## config.mk

```make
export PLATFORM = asap7
export DESIGN_NAME = fetch_unit
export DESIGN_NICKNAME = d
export VERILOG_FILES = /design/src/rtl/fetch_unit.sv
export SDC_FILE = /design/constraint.sdc
export NUM_CORES = 1
export LEC_CHECK = 0
export BUFFER_PORTS_ARGS = -buffer_cell BUFx2_ASAP7_75t_R
export CORE_MARGIN = 3
export CORE_UTILIZATION = 50
export CORNER = BC
export DETAILED_ROUTE_END_ITERATION = 8
export PLACE_DENSITY = 0.8
export SKIP_CTS_REPAIR_TIMING = 1
export SLEW_MARGIN = 20
export SYNTH_ARGS = -nofsm -noshare
export SYNTH_HDL_FRONTEND = slang
export SYNTH_SLANG_ARGS = --single-unit
```

## constraint.sdc

```tcl
# times in ps, capacitances in fF
create_clock -name clk -period 270 [get_ports clk]
set_input_delay 40.5 -clock clk [delete_from_list [all_inputs] [get_ports clk]]
set_output_delay 40.5 -clock clk [all_outputs]
set_load 0.5 [all_outputs]
```

## src/rtl/fetch_unit.sv

```systemverilog
// Instruction fetch stage: PC, one-outstanding imem requests, and an instruction/PC FIFO for decode.
// Define FETCH_PERF_EN to add the perf_fetch_cnt / perf_flush_cnt counters.
module fetch_unit #(
  parameter logic [31:0] RESET_PC   = 32'h0000_0000,
  parameter int          FIFO_DEPTH = 4
) (
  input  logic        clk,
  input  logic        rst,
  input  logic        jmp_en,
  input  logic [31:0] jmp_addr,
  input  logic        clr,
  output logic        imem_req,
  output logic [31:0] imem_addr,
  input  logic        imem_ready,
  input  logic        imem_rvalid,
  input  logic [31:0] imem_rdata,
  output logic        ins_valid,
  output logic [31:0] ins,
  output logic [31:0] ins_addr,
  input  logic        ins_ready
`ifdef FETCH_PERF_EN
  ,
  output logic [31:0] perf_fetch_cnt,
  output logic [31:0] perf_flush_cnt
`endif
);

  localparam int PW = $clog2(FIFO_DEPTH);
  localparam int CW = PW + 1;
  localparam logic [31:0] ALIGN_MASK = 32'hFFFF_FFFC;

  typedef enum logic {ST_RUN, ST_WAIT} state_t;

  state_t          state_q, state_d;
  logic [31:0]     pc_q, pc_d;
  logic [31:0]     req_pc_q, req_pc_d;
  logic            drop_q, drop_d;
  logic [CW-1:0]   count_q, count_d;
  logic [PW-1:0]   wr_ptr_q, wr_ptr_d;
  logic [PW-1:0]   rd_ptr_q, rd_ptr_d;
  logic [31:0]     data_q [FIFO_DEPTH];
  logic [31:0]     addr_q [FIFO_DEPTH];

  logic        flush;
  logic        accept;
  logic        push;
  logic        pop;
  logic [31:0] jmp_pc;

  assign flush  = jmp_en | clr;
  assign jmp_pc = jmp_addr & ALIGN_MASK;

  // Only RUN issues, so count < depth always leaves a slot for the response.
  assign imem_req  = !rst && (state_q == ST_RUN) && (count_q < CW'(FIFO_DEPTH));
  assign imem_addr = pc_q;
  assign accept    = imem_req && imem_ready;

  assign ins_valid = (count_q != '0);
  assign ins       = data_q[rd_ptr_q];
  assign ins_addr  = addr_q[rd_ptr_q];

  assign push = (state_q == ST_WAIT) && imem_rvalid && !drop_q && !flush;
  assign pop  = ins_valid && ins_ready && !flush;

  always_comb begin
    state_d  = state_q;
    pc_d     = pc_q;
    req_pc_d = req_pc_q;
    drop_d   = drop_q;
    count_d  = count_q;
    wr_ptr_d = wr_ptr_q;
    rd_ptr_d = rd_ptr_q;

    case (state_q)
      ST_RUN: begin
        if (accept) begin
          req_pc_d = pc_q;
          pc_d     = pc_q + 32'd4;
          state_d  = ST_WAIT;
          drop_d   = flush;
        end
      end
      ST_WAIT: begin
        // A response arriving with a redirect is discarded outright, so no drop is left pending.
        if (imem_rvalid) begin
          state_d = ST_RUN;
          drop_d  = 1'b0;
        end else if (flush) begin
          drop_d = 1'b1;
        end
      end
      default: state_d = ST_RUN;
    endcase

    if (jmp_en) begin
      pc_d = jmp_pc;
    end else if (clr) begin
      pc_d = pc_q;
    end

    if (flush) begin
      count_d  = '0;
      wr_ptr_d = '0;
      rd_ptr_d = '0;
    end else begin
      if (push) wr_ptr_d = wr_ptr_q + PW'(1);
      if (pop)  rd_ptr_d = rd_ptr_q + PW'(1);
      count_d = count_q + CW'(push) - CW'(pop);
    end
  end

  always_ff @(posedge clk) begin
    if (rst) begin
      state_q  <= ST_RUN;
      pc_q     <= RESET_PC & ALIGN_MASK;
      req_pc_q <= '0;
      drop_q   <= 1'b0;
      count_q  <= '0;
      wr_ptr_q <= '0;
      rd_ptr_q <= '0;
    end else begin
      state_q  <= state_d;
      pc_q     <= pc_d;
      req_pc_q <= req_pc_d;
      drop_q   <= drop_d;
      count_q  <= count_d;
      wr_ptr_q <= wr_ptr_d;
      rd_ptr_q <= rd_ptr_d;
    end
  end

  genvar gi;
  generate
    for (gi = 0; gi < FIFO_DEPTH; gi++) begin : g_entry
      always_ff @(posedge clk) begin
        if (rst) begin
          data_q[gi] <= '0;
          addr_q[gi] <= '0;
        end else if (push && (wr_ptr_q == PW'(gi))) begin
          data_q[gi] <= imem_rdata;
          addr_q[gi] <= req_pc_q;
        end
      end
    end
  endgenerate

`ifdef FETCH_PERF_EN
  logic [31:0] perf_fetch_q, perf_fetch_d;
  logic [31:0] perf_flush_q, perf_flush_d;

  always_comb begin
    perf_fetch_d = perf_fetch_q + 32'(push);
    perf_flush_d = perf_flush_q + 32'(flush);
  end

  always_ff @(posedge clk) begin
    if (rst) begin
      perf_fetch_q <= '0;
      perf_flush_q <= '0;
    end else begin
      perf_fetch_q <= perf_fetch_d;
      perf_flush_q <= perf_flush_d;
    end
  end

  assign perf_fetch_cnt = perf_fetch_q;
  assign perf_flush_cnt = perf_flush_q;
`endif

endmodule
```

### Word-level counts from Yosys, hierarchy flattened

Memory sizes are Yosys's and may differ from the RTL's. A register that Yosys moved wholly into a read port is not among the register bits.
Index checks and enable logic that the tools add are counted.

* $add $sub $neg: 5
* order comparisons: 1
* equality and inequality tests: 7
* mux-type cells: 37
* bitwise gates (word level): 11
* reductions and logical operators: 24

Operators with widths (count)
* 2-to-1 mux 32 bit: 12
* adder 32 x 3 -> 32 bit (second input constant): 1
* 2-to-1 mux 1 bit: 19
* logical AND 1 bit: 12
* OR 1 bit: 9
* 2-to-1 mux 2 bit: 4
* != test 2 bit (second input constant): 3
* AND reduction 3 bit: 2
* adder 2 x 1 -> 2 bit (second input constant): 2
* equality test 2 bit (second input constant): 2
* one-hot mux 1 bit (2 select lines): 2
* AND reduction 2 bit: 2
* OR reduction 2 bit: 2
* adder 3 x 1 -> 3 bit: 1
* zero test 1 bit: 3
* < comparator 3 bit (second input constant): 1
* != test 3 x 2 -> 1 bit (second input constant): 1
* nonzero test 3 bit: 1
* subtractor 3 x 1 -> 3 bit: 1
* equality test 2 x 1 -> 1 bit (second input constant): 1
* zero test 2 bit: 1
* NOT 1 bit: 2
* nonzero test 2 bit: 1

* register bits: 73
* RAM bits: 256
* input bits: 71
* output and inout port bits: 98
* memories kept: 2

Memory list
* addr_q: words 4, bits a word 32, rd ports 1, clocked after memory_dff 1, wr ports 4, RTL line 42 `logic [31:0] addr_q [FIFO_DEPTH];`
* data_q: words 4, bits a word 32, rd ports 1, clocked after memory_dff 1, wr ports 4, RTL line 41 `logic [31:0] data_q [FIFO_DEPTH];`

### Depth between registers and ports, before layout

Gate-level depths: netlist (run 1).

* depth in word-level cells: 8
* gate-level depth with buffers: 8
* mapped depth without buffers: 8

### Least setup slack after synthesis (run 1)

OpenSTA, ideal clock, no wires.

* path type: reg2reg
* start point: register pc_q[6] (netlist: imem_addr[6])
* end point: register pc_q[17] (netlist: imem_addr[17])
* library setup time: 15.4 ps
* data arrival time: 210.8 ps
* data required time: 254.6 ps
* setup slack: 43.8 ps
* cell stages (with the launch flop): 7
* path buffers: 1
* period minus slack after synthesis: 226.2 ps
* cells stage by stage: DFFHQNx1 -> OR5x1 -> BUFx6f -> OR5x1 -> OR5x1 -> NAND2x1 -> AO32x1

* word-level cells in the longest chain between the ends: 5

RTL lines
* start: declaration: RTL line 35 `logic [31:0] pc_q, pc_d;`
* start signal: assignment: RTL line 115 `pc_q <= RESET_PC & ALIGN_MASK;`
* start signal: assignment: RTL line 123 `pc_q <= pc_d;`
* adder 32 x 3 -> 32 bit: RTL line 78 `pc_d = pc_q + 32'd4;`
* 2-to-1 mux 32 bit: RTL line 76 `if (accept) begin`
* 2-to-1 mux 32 bit: RTL line 74 `case (state_q)`
* 2-to-1 mux 32 bit: RTL line 97 `end else if (clr) begin`
* 2-to-1 mux 32 bit: RTL line 95 `if (jmp_en) begin`

Every way passes these cells. The select of a mux whose other input is x is not followed.
A chain may end at the register's enable or synchronous reset.

==> out/metrics.yaml, run 1 <==
finalCritPeriodShare_pct: 106.4
critPathLaunchType: "flop"
ios: 169
min-delay-start: "jmp_addr[2]"
fin_ws_ps: -17.19
fin_skew_ps: 5.642
synth_seq_cells: 319
clockBufferDepth: 3
die_area_um2: 737.1
cts_max_level: 2
final_hold_viol_count: 0
vias: 17430
grt_pass1_vias: 14470
synth_comb_area_leader: "compound AO/OA/AOI/OAI gates"
crit_required_ps: 230
netlist_area_um2: 223.7
cp_max_fo: 5
coreArea_um2: 439.0
yosysTopAreaCellShare_pct: 41.59
final_layout_size_suffix_gt1_share_pct: 36.60
drtPass1Iterations: 4
dp_hpwl_um: 3345
grt_pass1_wl_um: 7732
end_kind: "primary output"
design_area_um2: 257.8
synth_fa_ha_area_share_pct: 0.09126
yosys.area_share.simple_pct: 17.93
ys.flop_type: "DFFHQNx1"
r2r_start: "imem_addr[4]"
whs_ps: 3.995
drv_slew: 0
fp.dieW_um: 27.15
grt_max_degree: 86
place_area_um2: 233.5
routed_wl_um: 5550
wl_per_cell_um: 2.551
arrival_ps: 247
peakVddDrop_v: 0.005510
wl_m4_um: 875
ant_nets: 0
overflow: 0
leakage_nw: 186.7
crit_type: "flop to primary output"
cts_tree: "built"
track_usage_pct: 7.952
area_growth_pct: 15.26
synth_top_area_cell: "DFFHQNx1"
die_height_um: 27.15
synth_compound_area_share_pct: 29.70
powerDensity_mw_per_mm2: 13890
cts-root-buf: "BUFx4"
yosysSeqAreaShare_pct: 41.59
final.min_clock_period_ps: 287.2
start_util_pct: 50.95
nets: 2071
n_antenna_cell: 0
synthTopCellsByArea: "DFFHQNx1 42%, OAI21x1 8.4%, OA211x2 8.3%"
io_buffers: 162
synthCells: 1771
synth_xor_area_share_pct: 1.154
viasPerCell: 8.010
m2_length_um: 1893
rows: 77
maxSlewHeadroom_pct: 35.95
rsz0062_at_grt: "yes"
avgSynthCellArea_um2: 0.1263
synth_common_cells: "319 x DFFHQNx1, 200 x INVx1, 180 x OR3x1, 166 x AO21x1, 164 x BUFx2"
clock.fmax_mhz: 3482
hold_class: "primary input to flop"
clk_latency_ps: 73
maxCapViolations: 0
violations: "setup timing"
tightest_slew_ps: 205.0
yosysUniqueCellTypes: 35
clkSlewWorstSetupHoldPaths_ps: 12
synth_warnings: 1
cts.sinks: 319
dr_wl_m3_um: 2614
outcome: "finished with violations"
cts_buffers: 37
finalSetupViolCount: 52
yosys.cell_count.top_type: "DFFHQNx1"
globalplace.congestion: 0.5532
drc: 0
drt_iter0_markers: 539
async_flop_share_pct: 0
-- metal layers --
layer / track usage [%] / part of all wire [%]
M6: 0 / 0
M5: 1.840 / 3.0
M4: 3.361 / 16
M2: 17.93 / 34
M7: 0 / 0
M3: 15.57 / 47
-- state kept, by name, summed over array words and instances, names as in the netlist, named ones only --
signal,flops
drop_q,1
imem_addr,30
rd_ptr_q,2
data_q,128
addr_q,120
state_q,1
req_pc_q,30
count_q,3
wr_ptr_q,2
-- power by group --
| group | internal, mW | switching (mW) |
|---|---|---|
| logic | 0.132 | 0.136 |
| clock network | 0.810 | 0.641 |
| registers | 1.82 | 0.0398 |
| total | 2.76 | 0.817 |
-- through the flow --
stage	instances	power, mW	utilization (%)	setup TNS [ps]	setup slack [ps]
floorplan	1774	2.076	-	0	43.83
global placement	1974	2.142	53.20	0	30.55
detailed placement	1974	2.145	53.20	0	28.09
CTS	2036	3.540	55.25	-976.5	-23.04
global route	2176	3.651	58.73	-1070	-23.50
finish	2176	3.580	58.73	-577.0	-17.19
-- cells by family after synthesis --
kind of cell | Yosys count
AOI/OAI and AO/OA | 621
and+or+nand+nor | 445
buffers and inverters | 368
DFF | 319
xor gates and xnor gates | 16
adders and majority gates | 1
other | 1
-- placed cells by master, fill, tap and decap left out, drive strengths merged, types with 3 or more instances in the layout --
cell	synthesis	routed
BUF	168	414
OR4	20	20
NAND2	111	111
AND3	15	15
INV	200	202
AO32	8	8
OR3	180	180
OAI21	161	161
NOR3	5	5
AND5	3	3
XNOR2	15	15
OR2	7	7
DFFHQN	319	319
AOI21	6	6
OA21	110	110
OR5	8	8
OAI22	4	4
AND2	17	17
AO21	166	166
NOR2	74	74
TIELO	1	4
OA211	159	159
AND4	4	4
-- final timing paths --
| kind | end | slack [ps] | cells past startpoint |
|---|---|---|---|
| worst max register to register | imem_addr[29] | 21 | 5 |
| worst min-delay path | imem_addr[2] | 4 | 4 |
| worst max-delay path | ins_addr[4] | -17 | 7 |
| worst min register to register | addr_q[2][8] | 39 | 1 |
-- area by class of cell --
type	instances	area (µm²)
Tap cell	154	4.491
Tie cell	4	0.1750
Inverter	200	8.763
Fill cell	2036	181.2
Clock inverter	2	0.1458
Multi-Input combinational cell	1083	109.5
Sequential cell	319	93.05
Clock buffer	60	8.865
Timing Repair Buffer	354	32.78
-- critical path: stages (launching register included) --
cell,delay (ps)
DFFHQNx3,50
BUFx6f,17
BUFx6f,16
BUFx24,20
NAND2x1,6
OA211x2,25
AO21x1,19
BUFx3,15
No activity file was read; power rests on OpenSTA's default activity.
==> run 2: changes to the inputs <==
Settings changed: CORE_UTILIZATION 50 to 60, PLACE_DENSITY 0.8 to 0.91.
==> out/metrics.yaml, run 2 (synthesis gave the netlist of run 1 again) <==
outcome: "finished with violations"  # unchanged
violations: "setup timing"  # unchanged
globalplace.congestion: 0.5549  # was 0.5532
nets: 2044  # was 2,071
area_growth_pct: 13.02  # was 15.26%
routed_wl_um: 5296  # was 5550 µm
arrival_ps: 246  # was 247 ps
final_hold_viol_count: 0  # unchanged
worst-path-buf-inv: 3  # was 4
coreArea_um2: 364.4  # was 439.0 µm²
design_area_um2: 252.8  # was 257.8 µm²
crit_type: "flop to primary output"  # unchanged
cp_max_fo: 44  # was 5
cpMaxStageDelayCell: "DFFHQNx3"  # unchanged
overflow: 0  # unchanged
crit_chain: "BUFx12f -> BUFx16f -> NAND2x1 -> OA211x2 -> AO21x1 -> BUFx3"  # was BUFx6f -> BUFx6f -> BUFx24 -> NAND2x1 -> OA211x2 -> AO21x1 -> BUFx3
clkSlewWorstSetupHoldPaths_ps: 12  # about the same
hold_class: "primary input to flop"  # unchanged
regMostFlops: "data_q"  # unchanged
fp.dieW_um: 25.31  # was 27.15 µm
rsz0062_at_grt: "yes"  # unchanged
slowest_delay_ps: 49  # was 50 ps
cts_buffers: 37  # unchanged
die_height_um: 25.31  # was 27.15 µm
grt_max_degree: 150  # was 86
peakVddDrop_v: 0.004222  # was 0.005510 V
crit_required_ps: 230  # about the same
cts.sinks: 319  # unchanged
cp_top_family: "buffers and inverters"  # unchanged
clock.fmax_mhz: 3490  # was 3482 MHz
final.min_clock_period_ps: 286.5  # was 287.2 ps
ant_nets: 0  # unchanged
maxCapViolations: 0  # unchanged
end_kind: "primary output"  # unchanged
vias: 17060  # was 17,430
drc: 0  # unchanged
final_util_pct: 69.38  # was 58.73%
clk_latency_ps: 72  # was 73 ps
layout_commonest_cell: "DFFHQNx1"  # unchanged
tightest_slew_ps: 245.8  # was 205.0 ps
largest_reg_flops: 128  # unchanged
grt_pass1_vias: 14670  # was 14,470
fin_cells: 2138  # was 2,176
critPathLaunchType: "flop"  # unchanged
track_usage_pct: 8.968  # was 7.952%
final_layout_size_suffix_gt1_share_pct: 35.89  # was 36.60%
drtPass1Iterations: 4  # unchanged
rows: 70  # was 77
fin_skew_ps: 6.429  # was 5.642 ps
placedCellCount: 1957  # was 1,974
die_area_um2: 640.4  # was 737.1 µm²
place_area_um2: 232.7  # was 233.5 µm²
grt_pass1_wl_um: 7680  # was 7732 µm
n_antenna_cell: 0  # unchanged
wl_per_cell_um: 2.477  # was 2.551 µm
finalCritPeriodShare_pct: 106.1  # was 106.4%
fin_ws_ps: -16.52  # was -17.19 ps
dp_hpwl_um: 3262  # was 3345 µm
cts_tree: "built"  # unchanged
final_cell_mix: "318 x DFFHQNx1, 253 x BUFx2, 198 x INVx1"  # was 318 x DFFHQNx1, 249 x BUFx2, 199 x INVx1
clockBufferDepth: 3  # unchanged
powerDensity_mw_per_mm2: 14110  # was 13,890 mW/mm²
viasPerCell: 7.981  # was 8.010
top_regs: "data_q: 128 flops, addr_q: 120 flops"  # unchanged
io_buffers: 162  # unchanged
ios: 169  # unchanged
rrSetupSlack_ps: 28  # was 21 ps
drt_iter0_markers: 560  # was 539
whs_ps: 3.224  # was 3.995 ps
fill_cells: 1563  # was 2,036
maxSlewHeadroom_pct: 23.18  # was 35.95%
drv_slew: 0  # unchanged
leakage_nw: 176.9  # was 186.7 nW
finalSetupViolCount: 61  # was 52
start_util_pct: 61.39  # was 50.95%
cts_max_level: 2  # unchanged
cts-root-buf: "BUFx4"  # unchanged
[run 2: cell types whose count changed in the layout (fill, tap and decap cells not counted), sizes merged]
cell | previous run | this run
BUF | 414 | 390
[run 2: per-layer routing]
layer	global-route usage (%)	routed length, µm
M2	19.79	1631
M3	17.53	2567
M4	4.479	942
M5	1.871	154
M6	0	0
M7	0	0
[run 2: where the power goes]
| part | internal [mW] | switching (mW) |
|---|---|---|
| registers | 1.82 | 0.0402 |
| logic | 0.130 | 0.136 |
| clock network | 0.801 | 0.638 |
[run 2: layout make-up]
class	count	area (µm²)	area share, %
Clock buffer	63	8.879	3.512
Clock inverter	2	0.1458	0.05767
Inverter	200	8.777	3.472
Multi-Input combinational cell	1083	109.5	43.33
Sequential cell	319	93.05	36.81
Tap cell	140	4.082	1.615
Tie cell	4	0.1750	0.06921
Timing Repair Buffer	327	28.15	11.14
[run 2: final timing paths]
path | start | endpoint | cells past startpoint
max | flop | ins_addr[14] | 6
min | jmp_addr[11] | imem_addr[11] | 4
max reg2reg | imem_addr[6] | imem_addr[29] | 5
min reg2reg | req_pc_q[23] | addr_q[0][23] | 1
[run 2: tightest hold or removal path, delay by kind of cell]
family / cells / cell delay (ps)
buffers and inverters: 2 / 22
and+or+nand+nor: 1 / 11
AOI/OAI and AO/OA: 1 / 12
[run 2: metrics by stage]
step                worst slack (ps)  power [mW]  setup TNS [ps]
floorplan                      43.83       2.076               0
global placement               32.92       2.141               0
detailed placement             31.31       2.144               0
CTS                           -31.12       3.525           -1394
global route                  -21.08       3.630           -1017
finish                        -16.52       3.566          -541.0
